This run uses the ASAP7 PDK with modified .lib files. The gates' delay, capacitance and power values were changed, so the results differ from those of the original ASAP7. The other PDK files (.lef, .gds, wire RC) are unchanged.

## config.mk

```make
export PLATFORM = asap7
export DESIGN_NAME = line_mem_arbiter
export DESIGN_NICKNAME = d
export VERILOG_FILES = /design/src/rtl/line_mem_arbiter.sv
export SDC_FILE = /design/constraint.sdc
export NUM_CORES = 1
export LEC_CHECK = 0
export ABC_AREA = 1
export BC_NLDM_LIB_FILES = /design/modified/asap7sc7p5t_AO_RVT_FF_nldm_211120.lib /design/modified/asap7sc7p5t_INVBUF_RVT_FF_nldm_220122.lib /design/modified/asap7sc7p5t_OA_RVT_FF_nldm_211120.lib /design/modified/asap7sc7p5t_SIMPLE_RVT_FF_nldm_211120.lib /design/modified/asap7sc7p5t_SEQ_RVT_FF_nldm_220123.lib
export BUFFER_PORTS_ARGS = -buffer_cell BUFx2_ASAP7_75t_R
export CORE_AREA = 1 1 47 47.2
export CORNER = BC
export DETAILED_ROUTE_END_ITERATION = 10
export DIE_AREA = 0 0 48 48.2
export SYNTH_ARGS = -nofsm -noshare
export SYNTH_HDL_FRONTEND = slang
export SYNTH_SLANG_ARGS = --single-unit
```

## constraint.sdc

```tcl
# times in ps, capacitances in fF
create_clock -name clk -period 710 [get_ports clk]
set_input_delay 142 -clock clk [delete_from_list [all_inputs] [get_ports clk]]
set_output_delay 142 -clock clk [all_outputs]
set_load 10 [all_outputs]
```

## src/rtl/line_mem_arbiter.sv

```systemverilog
`default_nettype none
// ============================================================================
// Module : line_mem_arbiter
// Brief  : Arbitrates icache/dcache full-line requests onto the single burst
//          adaptor port and steers the line response back to its owner.
// Rev    : 1.0  initial release
// ============================================================================
module line_mem_arbiter #(
    parameter int STARVE_MAX = 4,
    parameter int LINE_W     = 256
) (
    input  logic              clk,
    input  logic              rst,

    input  logic [31:0]       i_addr,
    input  logic              i_read,
    output logic [LINE_W-1:0] i_rdata,
    output logic              i_resp,

    input  logic [31:0]       d_addr,
    input  logic              d_read,
    input  logic              d_write,
    input  logic [LINE_W-1:0] d_wdata,
    output logic [LINE_W-1:0] d_rdata,
    output logic              d_resp,

    input  logic              flush,

    output logic [31:0]       cla_addr,
    output logic              cla_read,
    output logic              cla_write,
    output logic [LINE_W-1:0] cla_wdata,
    input  logic [LINE_W-1:0] cla_rdata,
    input  logic              cla_resp,
    input  logic              cla_ready
);

    localparam int              SW           = $clog2(STARVE_MAX + 1);
    localparam logic [SW-1:0]   C_STREAK_MAX = SW'(STARVE_MAX);
    localparam logic [SW-1:0]   C_STREAK_ONE = SW'(1);

    localparam logic [1:0]      C_IDLE  = 2'd0;
    localparam logic [1:0]      C_ISSUE = 2'd1;
    localparam logic [1:0]      C_WAIT  = 2'd2;

    localparam logic            C_OWNER_D = 1'b0;
    localparam logic            C_OWNER_I = 1'b1;

    logic [1:0]        state_q,     state_d;
    logic              owner_q,     owner_d;
    logic [31:0]       req_addr_q,  req_addr_d;
    logic [LINE_W-1:0] req_wdata_q, req_wdata_d;
    logic              req_write_q, req_write_d;
    logic              squash_q,    squash_d;
    logic [SW-1:0]     streak_q,    streak_d;

    logic w_i_pend;
    logic w_d_pend;
    logic w_grant_i;
    logic w_grant_d;
    logic w_i_flush;
    logic w_squash;
    logic w_unused_addr_lsb;

    // A flush in the grant cycle hides the icache request from arbitration.
    assign w_i_pend  = i_read & ~flush;
    assign w_d_pend  = d_read | d_write;
    assign w_grant_i = w_i_pend & (~w_d_pend | (streak_q >= C_STREAK_MAX));
    assign w_grant_d = w_d_pend & ~w_grant_i;

    assign w_i_flush = flush & (owner_q == C_OWNER_I);
    assign w_squash  = squash_q | w_i_flush;

    assign w_unused_addr_lsb = ^{i_addr[4:0], d_addr[4:0]};

    // ------------------------------------------------------------------------
    // State register
    // ------------------------------------------------------------------------
    always_ff @(posedge clk or negedge rst) begin
        if (!rst) begin
            state_q     <= C_IDLE;
            owner_q     <= C_OWNER_D;
            req_addr_q  <= '0;
            req_wdata_q <= '0;
            req_write_q <= 1'b0;
            squash_q    <= 1'b0;
            streak_q    <= '0;
        end else begin
            state_q     <= state_d;
            owner_q     <= owner_d;
            req_addr_q  <= req_addr_d;
            req_wdata_q <= req_wdata_d;
            req_write_q <= req_write_d;
            squash_q    <= squash_d;
            streak_q    <= streak_d;
        end
    end

    // ------------------------------------------------------------------------
    // Next-state logic
    // ------------------------------------------------------------------------
    always_comb begin
        state_d     = state_q;
        owner_d     = owner_q;
        req_addr_d  = req_addr_q;
        req_wdata_d = req_wdata_q;
        req_write_d = req_write_q;
        squash_d    = squash_q;
        streak_d    = streak_q;

        case (state_q)
            C_IDLE: begin
                if (w_grant_i || w_grant_d) begin
                    state_d     = C_ISSUE;
                    owner_d     = w_grant_i ? C_OWNER_I : C_OWNER_D;
                    req_addr_d  = w_grant_i ? {i_addr[31:5], 5'b0} : {d_addr[31:5], 5'b0};
                    req_wdata_d = d_wdata;
                    // Simultaneous read+write from dcache resolves to a write.
                    req_write_d = w_grant_d & d_write;
                    squash_d    = 1'b0;
                    if (w_grant_d && i_read) begin
                        streak_d = (streak_q >= C_STREAK_MAX) ? C_STREAK_MAX
                                                              : streak_q + C_STREAK_ONE;
                    end else begin
                        streak_d = '0;
                    end
                end
            end

            C_ISSUE: begin
                if (cla_ready) begin
                    state_d  = C_WAIT;
                    squash_d = w_i_flush;
                end else if (w_i_flush) begin
                    state_d  = C_IDLE;
                end
            end

            C_WAIT: begin
                if (cla_resp) begin
                    state_d  = C_IDLE;
                    squash_d = 1'b0;
                end else if (w_i_flush) begin
                    squash_d = 1'b1;
                end
            end

            default: begin
                state_d = C_IDLE;
            end
        endcase
    end

    // ------------------------------------------------------------------------
    // Output logic
    // ------------------------------------------------------------------------
    always_comb begin
        cla_read  = 1'b0;
        cla_write = 1'b0;
        i_resp    = 1'b0;
        d_resp    = 1'b0;

        case (state_q)
            C_ISSUE: begin
                cla_read  = ~req_write_q;
                cla_write =  req_write_q;
            end

            C_WAIT: begin
                // A squashed fetch still consumes the adaptor response.
                if (cla_resp && !w_squash) begin
                    i_resp = (owner_q == C_OWNER_I);
                    d_resp = (owner_q == C_OWNER_D);
                end
            end

            default: begin
                cla_read  = 1'b0;
                cla_write = 1'b0;
            end
        endcase
    end

    assign cla_addr  = req_addr_q;
    assign cla_wdata = req_wdata_q;
    assign i_rdata   = cla_rdata;
    assign d_rdata   = cla_rdata;

endmodule
`default_nettype wire
```

## asap7_excerpts/config.mk

```make
# From asap7/config.mk (excerpt)
# A value set with ?= is a default, which the design's own settings replace.
export DONT_USE_CELLS          = *x1p*_ASAP7* *xp*_ASAP7*
export DONT_USE_CELLS          += SDF* ICG*
export IO_PLACER_H             ?= M4
export IO_PLACER_V             ?= M5
export MIN_ROUTING_LAYER       ?= M2
export MIN_CLK_ROUTING_LAYER   ?= M4
export MAX_ROUTING_LAYER       ?= M7
```

## asap7_excerpts/tech.lef

```lef
# From asap7/lef/asap7_tech_1x_201209.lef (excerpt)
LAYER M2
  TYPE ROUTING ;
  DIRECTION HORIZONTAL ;
  WIDTH 0.018 ;
  PITCH 0.045 0.036 ;
END M2
LAYER M3
  TYPE ROUTING ;
  DIRECTION VERTICAL ;
  PITCH 0.036 ;
  WIDTH 0.018 ;
END M3
LAYER M4
  TYPE ROUTING ;
  DIRECTION HORIZONTAL ;
  PITCH 0.048 ;
  WIDTH 0.024 ;
END M4
LAYER M5
  TYPE ROUTING ;
  DIRECTION VERTICAL ;
  PITCH 0.048 ;
  WIDTH 0.024 ;
END M5
LAYER M6
  TYPE ROUTING ;
  DIRECTION HORIZONTAL ;
  PITCH 0.064 ;
  WIDTH 0.032 ;
END M6
LAYER M7
  TYPE ROUTING ;
  DIRECTION VERTICAL ;
  PITCH 0.064 ;
  WIDTH 0.032 ;
  TYPE ROUTING ;
  DIRECTION VERTICAL ;
END M7
# From asap7/lef/asap7sc7p5t_28_R_1x_220121a.lef (excerpt)
SITE asap7sc7p5t
  CLASS CORE ;
  SIZE 0.054 BY 0.270 ;
END asap7sc7p5t
```

## asap7_excerpts/setRC.tcl

```tcl
# From asap7/setRC.tcl (excerpt)
# kohm/um and fF/um, for estimates until the routed wires are extracted.
set_layer_rc -layer M2 -resistance 4.62311E-02 -capacitance 1.84542E-01
set_layer_rc -layer M3 -resistance 3.63251E-02 -capacitance 1.53955E-01
set_layer_rc -layer M4 -resistance 2.03083E-02 -capacitance 1.89434E-01
set_layer_rc -layer M5 -resistance 1.93005E-02 -capacitance 1.71593E-01
set_layer_rc -layer M6 -resistance 1.18619E-02 -capacitance 1.76146E-01
set_layer_rc -layer M7 -resistance 1.25311E-02 -capacitance 1.47030E-01
set_wire_rc -signal -resistance 3.23151E-02 -capacitance 1.73323E-01
set_wire_rc -clock -resistance 5.13971E-02 -capacitance 1.44549E-01
```

## asap7_excerpts/modified/cells.lib

```liberty
/* Modified .lib (not the original ASAP7 values) */
/* Excerpt of the modified library that the flow read. Cells: for some kinds of gate, the type with
   the most total area after synthesis of the first run. It also covers part of the worst setup path
   after synthesis of the first run. Delay tables are given for some arcs of that path, cut to the
   rows and columns near its slews and loads. The other tables are samples, cut to their first index
   points. All files have the units and conditions of the first. Everything else is left out. */
/* /design/modified/asap7sc7p5t_AO_RVT_FF_nldm_211120.lib (modified) */
library (asap7sc7p5t_AO_RVT_FF_nldm_211120) {
  delay_model : table_lookup;
  capacitive_load_unit (1,ff);
  leakage_power_unit : "1pW";
  time_unit : "1ps";
  voltage_unit : "1V";
  nom_voltage : 0.77;
  lu_table_template (delay_template_7x7_x1) {
    variable_1 : input_net_transition;
    variable_2 : total_output_net_capacitance;
  }
  cell (AO21x1_ASAP7_75t_R) {
    area : 0.08748;
    leakage_power () {
      value : 38.5471;
    }
    pin (Y) {
      direction : output;
      function : "(A1 * A2) + (B)";
      timing () {
        related_pin : "A1";
        timing_sense : positive_unate;
        timing_type : combinational;
        cell_rise (delay_template_7x7_x1) {
          index_1 ("5, 10");
          index_2 ("0.72, 1.44");
          values ( \
            "23.6266, 27.9852", \
            "25.3089, 29.6746" \
          );
        }
      }
    }
    pin (A1) {
      direction : input;
      capacitance : 0.663409;
    }
    pin (A2) {
      direction : input;
      capacitance : 0.678565;
    }
    pin (B) {
      direction : input;
      capacitance : 0.678875;
    }
  }
}
/* /design/modified/asap7sc7p5t_INVBUF_RVT_FF_nldm_220122.lib (modified) */
library (asap7sc7p5t_INVBUF_RVT_FF_nldm_211120) {
  lu_table_template (delay_template_7x7_x1) {
    variable_1 : input_net_transition;
    variable_2 : total_output_net_capacitance;
  }
  power_lut_template (power_template_7x7_x1) {
    variable_1 : input_transition_time;
    variable_2 : total_output_net_capacitance;
  }
  cell (BUFx2_ASAP7_75t_R) {
    area : 0.0729;
    leakage_power () {
      value : 36.531;
    }
    pin (Y) {
      direction : output;
      function : "A";
      timing () {
        related_pin : "A";
        timing_sense : positive_unate;
        timing_type : combinational;
        cell_rise (delay_template_7x7_x1) {
          index_1 ("5, 10");
          index_2 ("1.44, 2.88");
          values ( \
            "15.0146, 17.7206", \
            "16.8187, 19.5178" \
          );
        }
      }
      internal_power () {
        related_pin : "A";
        rise_power (power_template_7x7_x1) {
          index_1 ("5, 10");
          index_2 ("1.44, 2.88, 5.76");
          values ( \
            "0.205029, 0.214386, 0.224317", \
            "0.198892, 0.20704, 0.216494" \
          );
        }
      }
    }
    pin (A) {
      direction : input;
      capacitance : 0.82517;
    }
  }
  cell (INVx1_ASAP7_75t_R) {
    area : 0.04374;
    leakage_power () {
      value : 18.9174;
    }
    pin (Y) {
      direction : output;
      function : "!A";
      timing () {
        related_pin : "A";
        timing_sense : negative_unate;
        timing_type : combinational;
        cell_rise (delay_template_7x7_x1) {
          index_1 ("5, 10, 20");
          index_2 ("0.72, 1.44");
          values ( \
            "7.1558, 9.8767", \
            "9.19217, 12.1936", \
            "12.074, 16.0609" \
          );
        }
      }
    }
    pin (A) {
      direction : input;
      capacitance : 0.786273;
    }
  }
}
/* /design/modified/asap7sc7p5t_OA_RVT_FF_nldm_211120.lib (modified) */
library (asap7sc7p5t_OA_RVT_FF_nldm_211120) {
  lu_table_template (delay_template_7x7_x1) {
    variable_1 : input_net_transition;
    variable_2 : total_output_net_capacitance;
  }
  cell (OAI21x1_ASAP7_75t_R) {
    area : 0.11664;
    leakage_power () {
      value : 43.0401;
    }
    pin (Y) {
      direction : output;
      function : "(!A1 * !A2) + (!B)";
      timing () {
        related_pin : "A1";
        timing_sense : negative_unate;
        timing_type : combinational;
        cell_rise (delay_template_7x7_x1) {
          index_1 ("5, 10, 20");
          index_2 ("0.72, 1.44, 2.88");
          values ( \
            "10.445, 13.0699, 18.1484", \
            "12.5074, 15.0911, 20.1852", \
            "15.9494, 19.1451, 24.6018" \
          );
        }
      }
    }
    pin (A1) {
      direction : input;
      capacitance : 1.87121;
    }
    pin (A2) {
      direction : input;
      capacitance : 1.62917;
    }
    pin (B) {
      direction : input;
      capacitance : 2.08212;
    }
  }
}
/* /design/modified/asap7sc7p5t_SIMPLE_RVT_FF_nldm_211120.lib (modified) */
library (asap7sc7p5t_SIMPLE_RVT_FF_nldm_250407) {
  lu_table_template (delay_template_7x7) {
    variable_1 : input_net_transition;
    variable_2 : total_output_net_capacitance;
  }
  power_lut_template (power_template_7x7) {
    variable_1 : input_transition_time;
    variable_2 : total_output_net_capacitance;
  }
  cell (AND2x2_ASAP7_75t_R) {
    area : 0.08748;
    cell_leakage_power : 64.8865;
    leakage_power () {
      value : 64.8865;
    }
    pin (Y) {
      direction : output;
      function : "(A * B)";
      internal_power () {
        related_pin : "B";
        rise_power (power_template_7x7) {
          index_1 ("5, 10, 20");
          index_2 ("1.44, 2.88");
          values ( \
            "0.66987, 0.692239", \
            "0.659741, 0.679294", \
            "0.646993, 0.659088" \
          );
        }
      }
    }
    pin (A) {
      direction : input;
      capacitance : 0.718219;
    }
    pin (B) {
      direction : input;
      capacitance : 0.732804;
    }
  }
  cell (AND3x1_ASAP7_75t_R) {
    area : 0.08748;
    pin (Y) {
      direction : output;
      function : "(A * B * C)";
      timing () {
        related_pin : "A";
        timing_sense : positive_unate;
        timing_type : combinational;
        cell_rise (delay_template_7x7) {
          index_1 ("10, 20, 40");
          index_2 ("2.88, 5.76, 11.52, 23.04");
          values ( \
            "26.295, 34.942, 51.4247, 84.0548", \
            "29.0614, 37.7034, 54.2024, 86.8282", \
            "32.8999, 41.7169, 58.2847, 90.9165" \
          );
        }
      }
    }
    pin (A) {
      direction : input;
      capacitance : 0.829719;
    }
    pin (B) {
      direction : input;
      capacitance : 0.777808;
    }
    pin (C) {
      direction : input;
      capacitance : 0.81968;
    }
  }
  cell (AND4x1_ASAP7_75t_R) {
    area : 0.10206;
    pin (Y) {
      direction : output;
      function : "(A * B * C * D)";
      timing () {
        related_pin : "D";
        timing_sense : positive_unate;
        timing_type : combinational;
        cell_rise (delay_template_7x7) {
          index_1 ("5, 10, 20");
          index_2 ("1.44, 2.88");
          values ( \
            "26.382, 31.6115", \
            "27.0238, 32.2466", \
            "28.1466, 33.3655" \
          );
        }
      }
    }
    pin (A) {
      direction : input;
      capacitance : 0.835139;
    }
    pin (B) {
      direction : input;
      capacitance : 0.779601;
    }
    pin (C) {
      direction : input;
      capacitance : 0.777381;
    }
    pin (D) {
      direction : input;
      capacitance : 0.800171;
    }
  }
  cell (NAND2x1_ASAP7_75t_R) {
    area : 0.08748;
    cell_leakage_power : 24.8278;
    leakage_power () {
      value : 24.8278;
    }
    pin (Y) {
      direction : output;
      function : "(!A) + (!B)";
      timing () {
        related_pin : "A";
        timing_sense : negative_unate;
        timing_type : combinational;
        cell_rise (delay_template_7x7) {
          index_1 ("5, 10, 20");
          index_2 ("0.72, 1.44, 2.88");
          values ( \
            "13.9589, 17.563, 24.5687", \
            "16.9092, 20.5348, 27.5882", \
            "22.1297, 26.4436, 33.7752" \
          );
        }
      }
    }
    pin (A) {
      direction : input;
      capacitance : 1.49978;
    }
    pin (B) {
      direction : input;
      capacitance : 1.50196;
    }
  }
  cell (NOR2x1_ASAP7_75t_R) {
    area : 0.08748;
    cell_leakage_power : 15.5968;
    leakage_power () {
      value : 15.5968;
    }
    pin (Y) {
      direction : output;
      function : "(!A * !B)";
      timing () {
        related_pin : "A";
        timing_sense : negative_unate;
        timing_type : combinational;
        cell_rise (delay_template_7x7) {
          index_1 ("5, 10, 20");
          index_2 ("0.72, 1.44, 2.88");
          values ( \
            "10.4339, 13.3389, 19.0207", \
            "12.3081, 15.3058, 21.016", \
            "14.7226, 18.2967, 24.6416" \
          );
        }
      }
    }
    pin (A) {
      direction : input;
      capacitance : 1.24196;
    }
    pin (B) {
      direction : input;
      capacitance : 1.25878;
    }
  }
  cell (OR2x2_ASAP7_75t_R) {
    area : 0.08748;
    cell_leakage_power : 53.3995;
    leakage_power () {
      value : 53.3995;
    }
    pin (Y) {
      direction : output;
      function : "(A) + (B)";
      timing () {
        related_pin : "A";
        timing_sense : positive_unate;
        timing_type : combinational;
        cell_rise (delay_template_7x7) {
          index_1 ("5, 10, 20");
          index_2 ("1.44, 2.88, 5.76");
          values ( \
            "21.4256, 24.9585, 31.1867", \
            "23.7666, 27.2904, 33.5301", \
            "28.1789, 31.7025, 37.9257" \
          );
        }
      }
    }
    pin (A) {
      direction : input;
      capacitance : 0.637272;
    }
    pin (B) {
      direction : input;
      capacitance : 0.634967;
    }
  }
  cell (TIEHIx1_ASAP7_75t_R) {
    area : 0.04374;
    cell_leakage_power : 0.527556;
    leakage_power () {
      value : 0.527556;
    }
    pin (H) {
      direction : output;
      function : "1";
    }
  }
}
/* /design/modified/asap7sc7p5t_SEQ_RVT_FF_nldm_220123.lib (modified) */
library (asap7sc7p5t_SEQ_RVT_FF_nldm_220123) {
  lu_table_template (delay_template_7x7) {
    variable_1 : input_net_transition;
    variable_2 : total_output_net_capacitance;
  }
  power_lut_template (passive_power_template_7x1) {
    variable_1 : input_transition_time;
  }
  cell (DFFASRHQNx1_ASAP7_75t_R) {
    area : 0.37908;
    leakage_power () {
      value : 87.7087;
    }
    pin (QN) {
      direction : output;
      function : "IQN";
      timing () {
        related_pin : "CLK";
        timing_sense : non_unate;
        timing_type : rising_edge;
        cell_rise (delay_template_7x7) {
          index_1 ("5, 10, 20");
          index_2 ("0.72, 1.44");
          values ( \
            "49.1354, 53.8328", \
            "51.1505, 55.8613", \
            "54.7518, 59.4632" \
          );
        }
      }
    }
    pin (CLK) {
      direction : input;
      capacitance : 0.679255;
      internal_power () {
        when : "(!D * !RESETN * !SETN * !QN)";
        rise_power (passive_power_template_7x1) {
          index_1 ("5, 10");
          values ( \
            "0.22746, 0.224169" \
          );
        }
      }
    }
    pin (D) {
      direction : input;
      capacitance : 0.841629;
    }
    pin (RESETN) {
      direction : input;
      capacitance : 1.08393;
    }
    pin (SETN) {
      direction : input;
      capacitance : 1.57202;
    }
    ff (IQN,IQNN) {
      clear : "!SETN";
      clocked_on : "CLK";
      next_state : "!D";
      preset : "!RESETN";
    }
  }
}
```

# results with the modified .lib
# After elaboration in Yosys (flattened, before gate mapping)
# Cells that the tools add are included.
word_totals:
  regBits: 296
  input_bits: 584
classes:
  n_addsub: 1
  order_cmp: 1
  eq_ne: 7
  muxes: 20
  bitwise_logic: 13
  n_reduce_logical: 9
ops:
  columns: ["op", "count"]
  rows:
  - ["two-way mux 32 bit", 1]
  - ["two-way mux 1 bit", 11]
  - ["two-way mux 2 bit", 4]
  - ["two-way mux 3 bit", 2]
  - ["!= test 2 bit, second input constant", 3]
  - ["!= test 3 bit, second input constant", 2]
  - ["case mux 2 bit (3 select lines)", 1]
  - ["AND 1 bit", 5]
  - ["NOT 1 bit", 5]
  - ["AND reduction 4 bit", 1]
  - ["adder 3 x 1 -> 3 bit, second input constant", 1]
  - ["greater-or-equal comparator 3 bit, second input constant", 1]
  - ["bitwise OR 1 bit", 3]
  - ["case mux 1 bit (3 select lines)", 1]
  - ["AND reduction 3 bit", 1]
  - ["nonzero test 3 bit", 1]
  - ["== test 2 x 1 -> 1 bit, second input constant", 1]
  - ["== test 2 bit, second input constant", 1]
  - ["logical AND 1 bit", 2]
  - ["zero test 2 bit", 1]
  - ["AND reduction 2 bit", 1]
  - ["zero test 1 bit", 1]
  - ["logical OR 1 bit", 1]

# Logic depth before layout (Yosys ltp)
# Gate-level depths: netlist of the first run.
depth:
  ltp_word: 9
  ltp_mapped: 8
  ltp_nobuf: 6

# Worst setup path after synthesis of the first run
# Ideal clock, no wire load.
synth_path:
  path_kind: "input-to-output"
  start: "in cla_resp"
  end: "out i_resp"
  t_arrival_ps: 217.2
  required_time_ps: 568.0
  slack_ps: 350.8
  path_stages: 2
  path_buffers: 0
  cell_sequence: "AND4x1 AND3x1"
synth_via:
  elab_chain_len: 3
synth_lines:
  columns: ["item", "line_no", "text"]
  rows:
  - ["from (decl)", "34", "input logic cla_resp,"]
  - ["logical AND 1 bit", "171", "if (cla_resp && !w_squash) begin"]
  - ["two-way mux 1 bit", "171", null]
  - ["two-way mux 1 bit", "163", "case (state_q)"]
  - ["to (decl)", "18", "output logic i_resp,"]
# Every way passes these cells.

# Final worst setup path of the first run
layout_path:
  start: "in d_write"
  end: "reg req_wdata_q[81] (netlist: cla_wdata[81])"
layout_via:
  elab_chain_len: 8
layout_lines:
  columns: ["item", "line_no", "text"]
  rows:
  - ["from (decl)", "22", "input logic d_write,"]
  - ["bitwise OR 1 bit (*)", "67", "assign w_d_pend = d_read | d_write;"]
  - ["NOT 1 bit", "68", "assign w_grant_i = w_i_pend & (~w_d_pend | (streak_q >= C_STREAK_MAX));"]
  - ["bitwise OR 1 bit", "68", null]
  - ["AND 1 bit", "68", null]
  - ["NOT 1 bit", "69", "assign w_grant_d = w_d_pend & ~w_grant_i;"]
  - ["AND 1 bit", "69", null]
  - ["logical OR 1 bit (*)", "113", "if (w_grant_i || w_grant_d) begin"]
  - ["AND reduction 2 bit (no source line) (*)", null, null]
  - ["to (signal assigned)", "92", "req_wdata_q <= req_wdata_d;"]
  - ["to (decl)", "52", "logic [LINE_W-1:0] req_wdata_q, req_wdata_d;"]
# Mark *: on every way between the ends. The rest lies on a longest branch, timed or not.
# A chain may end at the register's enable or synchronous reset.

# Cells and area after synthesis of the first run, for the excerpt's cell types
synth_cell_usage:
  columns: ["lib_cell", "count", "area_um2"]
  rows:
  - ["DFFASRHQNx1", 291, 110.312]
  - ["BUFx2", 558, 40.678]
  - ["AND2x2", 291, 25.457]
  - ["AO21x1", 261, 22.832]
  - ["INVx1", 320, 13.997]
  - ["NOR2x1", 58, 5.074]
  - ["OAI21x1", 31, 3.616]
  - ["NAND2x1", 29, 2.537]
  - ["AND3x1", 8, 0.700]
  - ["AND4x1", 2, 0.204]
  - ["OR2x2", 1, 0.087]
  - ["TIEHIx1", 1, 0.044]
  - ["types not in the excerpt (10)", 36, 4.403]
  - ["total", 1887, 229.941]

# Cell delays on the worst setup path before layout of the first run
# Ideal clock, no wire load.
synth_path_start:
  path_kind: "input-to-output"
  port_arrival_ps: 142.0
synth_arcs:
  columns: ["lib_cell", "arc", "edge_in_out", "input_slew_ps", "fanout", "load_fF", "arc_delay_ps", "t_out_ps"]
  rows:
  - ["AND4x1", "D->Y", "rise->rise", 0.0, 2, 1.55, 26.1, 168.1]
  - ["AND3x1", "A->Y", "rise->rise", 17.3, 1, 10.00, 49.1, 217.2]
synth_capture:
  t_arrival_ps: 217.2
  required_time_ps: 568.0
  slack_ps: 350.8

# results with the modified .lib
==> results.yml, run 1 <==
run_status:
  status: "complete, no violations"
finish:
  layout-drive-gt1-share_pct: 42.5
  final_cells: 2687
  antenna_cells: 0
  final.fill_count: 8116
  nets: 2833
  area_delta_synth_final_pct: 18.0
run:
  maxCapViolations: 0
yosys:
  avgSynthCellArea_um2: 0.122
  synth_area_leaders: "DFFASRHQNx1, BUFx2, AND2x2"
  ys_top_cells_by_count: "BUFx2, INVx1, AND2x2, DFFASRHQNx1, AO21x1"
  ys.warnings.count: 1
  ys_types: 22
  synth_top_area_cell: "DFFASRHQNx1"
  synth_top_area_share_pct: 48.0
  syn-instance-count: 1887
  ys.flop_type: "DFFASRHQNx1"
  ys_seq_elements: 291
  ys_seq_area_share_pct: 48.0
  yosysMostFrequentCell: "BUFx2"
  postSynth.asyncResetShare_pct: 100
  syn_area_um2: 230
grt:
  grt_pass1_wl_um: 15500
  grt_usage_pct: 6.24
  grt_max_degree: 86
  grt_pass1_vias: 14700
  globalRouteOverflowTotal: 0
sta:
  hold_slack_ps: 56.0
  setup_viol: 0
  drv_slew: 0
  fin_ws_ps: 223
  rsz0062_at_grt: "no"
  layout_min_cycle_time_ps: 487
  relSlewSlack_pct: 14.1
  max_freq_ghz: 2.05
  final-hold-violation-count: 0
  fin_tns_setup_ps: 0
  fin_crit_sh_pct: 68.6
  worst_pin_slew_ps: 275
  fin_skew_ps: 11.6
power_and_ir_drop:
  power_density_nw_per_um2: 16900
  leakage_nw: 64.3
  vdd_drop_max_mv: 3.19
detailed_routing:
  final_antenna_net_count: 0
  viasPerCell: 6.05
  wl_um: 12600
  wl_per_cell_um: 4.68
  dr_wl_m4_um: 3130
  m3WireLength_um: 3760
  first_pass_iters: 4
  drtIter0Drc: 303
  m2Wirelength_um: 3380
  route.detailed.drc: 0
  vias: 16300
setup_path:
  start_kind: "input pin"
  arrival_ps: 562
  required_ps: 785
  endpoint_kind: "flop"
  crit_fanout: 85
  critPathKind: "in2reg"
clock_tree:
  clk_path_buf_depth: 3
  numCtsBuffers: 18
  cts_tree: "built"
  cts-root-buf: "BUFx16f"
  cts_setup_buffers: 0
  cts_resized: 0
  htreeDepth: 1
  clk_latency_ps: 87
  clk_pin_slew_ps: 19
  cts-hold-fix-buffers: 0
  clock_sinks: 291
worst_hold_path:
  hold_class: "in2async"
place:
  io_buffers: 604
  dpl.hpwl_um: 10900
  gp_congestion: 0.566
  place_ws_ps: 201
  dp.cells: 2653
floorplan:
  die-area_um2: 2310
  initial_core_util_pct: 10.9
  die_h_um: 48.2
  std_cell_rows: 170
  ios: 1388
  fp.dieW_um: 48
  core-area_um2: 2110
[area by class of cell]
type                            instances  area (um2)  area share (%)
Tie cell                              296        12.9            4.77
Clock inverter                         10        2.64           0.973
Tap cell                              426        12.4            4.58
Multi-Input combinational cell        686        61.3            22.6
Inverter                              323        14.3            5.27
Timing Repair Buffer                  633        48.6            17.9
Clock buffer                           22        8.75            3.23
Sequential cell                       291         110            40.7
[critical path, stage by stage]
cell and delay, ps:
BUFx2 19, NOR2x2 21, INVx2 18, OAI21x1 40
BUFx6f 39, BUFx6f 26, BUFx24 35, BUFx24 24
AND2x2 57, AO21x1 34
[through the flow]
step / utilization [%] / cell area [um2] / total power, mW
after floorplan: - / 243 / 3.54
after global placement: 12.2 / 258 / 3.94
after detailed placement: 12.3 / 259 / 3.94
after CTS: 12.8 / 270 / 4.66
after global routing: 12.9 / 271 / 4.78
final: 12.9 / 271 / 4.59
[worst paths after layout]
check | from | end | slack [ps] | cells after the start
max | d_write | cla_wdata[81] | 223 | 10
max reg2reg | state_q[0] | cla_wdata[81] | 233 | 8
max in group asynchronous | rst | cla_wdata[184] | 466 | 3
min in group clk | squash_q | squash_q | 57 | 1
min | rst | cla_wdata[41] | 56 | 1
min reg2reg | squash_q | squash_q | 57 | 1
[cells in the final DEF, fill, tap and decap left out]
cell type	Yosys	routed
AO21x1	261	261
NOR2x1	58	58
CKINVDCx5p33	0	1
CKINVDCx6p67	0	2
BUFx16f	0	3
TIELOx1	1	5
BUFx3	8	16
AND3x1	8	8
NOR3x1	3	3
AND4x1	2	2
CKINVDCx11	0	1
AOI21x1	1	1
INVx1	320	320
BUFx24	0	21
INVx5	0	1
CKINVDCx10	0	1
BUFx6f	12	9
BUFx8	0	3
OR2x2	1	1
AND2x2	291	291
TIEHIx1	1	291
INVx4	1	1
INVx11	0	3
NAND2x1	29	29
DFFASRHQNx1	291	291
OAI21x1	31	31
NOR2x2	1	1
CKINVDCx8	0	1
INVx2	2	2
BUFx2	558	603
[sequential cells by signal (all words and copies together) (netlist names)]
register and flops:
cla_wdata 256, cla_addr 27, streak_q 3, req_write_q 1, state_q 2, squash_q 1
owner_q 1
[per-layer routing]
layer	up-vias	share of wire, %	global-route usage (%)
M6	40	3.9	2.32
M1	5497	-	-
M7	-	0.57	0.290
M3	1300	30	8.16
M4	896	25	8.23
M5	359	14	4.63
M2	8177	27	9.55
[report_power, final]
| part | internal [mW] | switching (mW) |
|---|---|---|
| registers | 0.722 | 0.106 |
| clock network | 0.356 | 0.345 |
| logic | 0.971 | 2.09 |
[logic make-up (layout without fill, tap and decap cells)]
kind of cell    count (synthesis)  in the layout  synth area share (%)
compound gates                293            293                  11.6
buf+inv                       908            988                  25.4
flops                         291            291                  48.0
other cells                     2            296                0.0380
simple gates                  393            393                  15.1
(Power assumes the default switching activity.)
==> inputs of run 2 (changes only) <==
clock period = 470 ps   (was 710 ps; I/O delays follow)
# results with the modified .lib
==> results.yml, run 2 (synthesized netlist as in run 1, its figures left out) <==
place:
  io_buffers: 604
  dpl.hpwl_um: 11000
  gp_congestion: 0.571
sta:
  setup_viol: 0
  drv_slew: 0
  fin_tns_setup_ps: 0
  final-hold-violation-count: 0
  fin_skew_ps: 11.6
  rsz0062_at_grt: "no"
  relSlewSlack_pct: 48.0
  layout_min_cycle_time_ps: 378
  max_freq_ghz: 2.65
  worst_pin_slew_ps: 166
  fin_crit_sh_pct: 80.4
finish:
  largest_reg_flops: 256
  area_delta_synth_final_pct: 18.1
  layout-drive-gt1-share_pct: 42.8
  antenna_cells: 0
  nets: 2845
  final_util_pct: 12.9
  most-common-layout-cells: "BUFx2, INVx1, AND2x2, DFFASRHQNx1, TIEHIx1"
  layout_commonest_cell: "BUFx2"
detailed_routing:
  wl_per_cell_um: 4.67
  drtIter0Drc: 367
  wl_um: 12600
  route.detailed.drc: 0
  first_pass_iters: 4
  viasPerCell: 6.03
  final_antenna_net_count: 0
  vias: 16300
worst_hold_path:
  hold_class: "in2reg"
setup_path:
  endpoint_kind: "output port"
  start_kind: "flop"
  path_cells: "INVx1, AND4x1, AND3x1, BUFx2"
  crit_fanout: 6
  crit_family: "flip-flops"
  cp_num_buf_inv: 2
  critPathKind: "reg2out"
  crit_slowest_cell: "DFFASRHQNx1"
  required_ps: 376
  slowest_delay_ps: 78
  arrival_ps: 284
clock_tree:
  clock_sinks: 291
  cts_tree: "built"
  clk_latency_ps: 88
  clk_pin_slew_ps: 23
  clk_path_buf_depth: 3
  cts_resized: 0
  numCtsBuffers: 18
  htreeDepth: 1
  cts-root-buf: "BUFx16f"
run_status:
  status: "complete, no violations"
grt:
  grt_pass1_wl_um: 15600
  grt_usage_pct: 6.27
  grt_pass1_vias: 14900
  grt_max_degree: 68
  globalRouteOverflowTotal: 0
power_and_ir_drop:
  leakage_nw: 64.3
  vdd_drop_max_mv: 4.75
  power_density_nw_per_um2: 25500
floorplan:
  fp.dieW_um: 48
  initial_core_util_pct: 10.9
  ios: 1388
  core-area_um2: 2110
  die_h_um: 48.2
  die-area_um2: 2310
  std_cell_rows: 170
run:
  maxCapViolations: 0
## run 2: area by class of cell
type | instances | area [um2]
fill | 8100 | 1840
tie | 296 | 12.9
clock buffer | 21 | 8.84
clock inverter | 11 | 2.54
inverter | 323 | 14.3
multi-input combinational | 686 | 61.3
tap | 426 | 12.4
sequential | 291 | 110
timing repair buffer | 645 | 48.9
## run 2: worst reg2reg max path, delay by kind of cell, from the launching register on
| family | cells | stage delay (ps) |
|---|---|---|
| AND/OR/NAND/NOR | 2 | 78 |
| AO/OA/AOI/OAI | 2 | 77 |
| flip-flops | 1 | 77 |
| buffers and inverters | 2 | 123 |
## run 2: report_power, final
group          leakage, nW  switching, mW  internal, mW
clock                 4.62          0.526         0.545
combinational         44.3           3.17          1.43
sequential            15.4          0.162          1.09
total                 64.3           3.86          3.06
## run 2: path summary, 6_finish.rpt
check,start,slack (ps),cells past startpoint,to
min in group asynchronous,rst,23,2,cla_wdata[41]
max,state_q[1],92,4,i_resp
max in group asynchronous,rst,275,4,cla_wdata[193]
min,d_wdata[40],23,2,cla_wdata[40]
max reg2reg,state_q[0],103,6,cla_wdata[177]
min reg2reg,squash_q,59,1,squash_q
## run 2: stage by stage
stage / total power, mW / hold WS, ps / std cells / setup WS, ps / cell area (um2)
final: 6.92 / 23.3 / 2699 / 92.2 / 272
after global routing: 7.21 / 12.4 / 2699 / 72.2 / 272
after CTS: 7.05 / 0.707 / 2698 / 68.0 / 271
after detailed placement: 5.96 / 58.4 / 2665 / 61.2 / 260
after global placement: 5.94 / 56.9 / 2665 / 62.8 / 260
after floorplan: 5.35 / 54.9 / 2181 / 161 / 243
## run 2: metal layers
layer / track usage [%] / routed length [um] / share of wire (%)
M7: 0.293 / 72 / 0.57
M6: 2.33 / 490 / 3.9
M5: 4.86 / 1810 / 14
M4: 8.60 / 3250 / 26
M3: 7.92 / 3660 / 29
M2: 9.45 / 3340 / 26
## run 2: what timing repair did
item	in CTS	in global routing
hold buffers	1	0
setup endpoints to repair	0	0
hold endpoints to repair	3	0
setup buffers	0	0
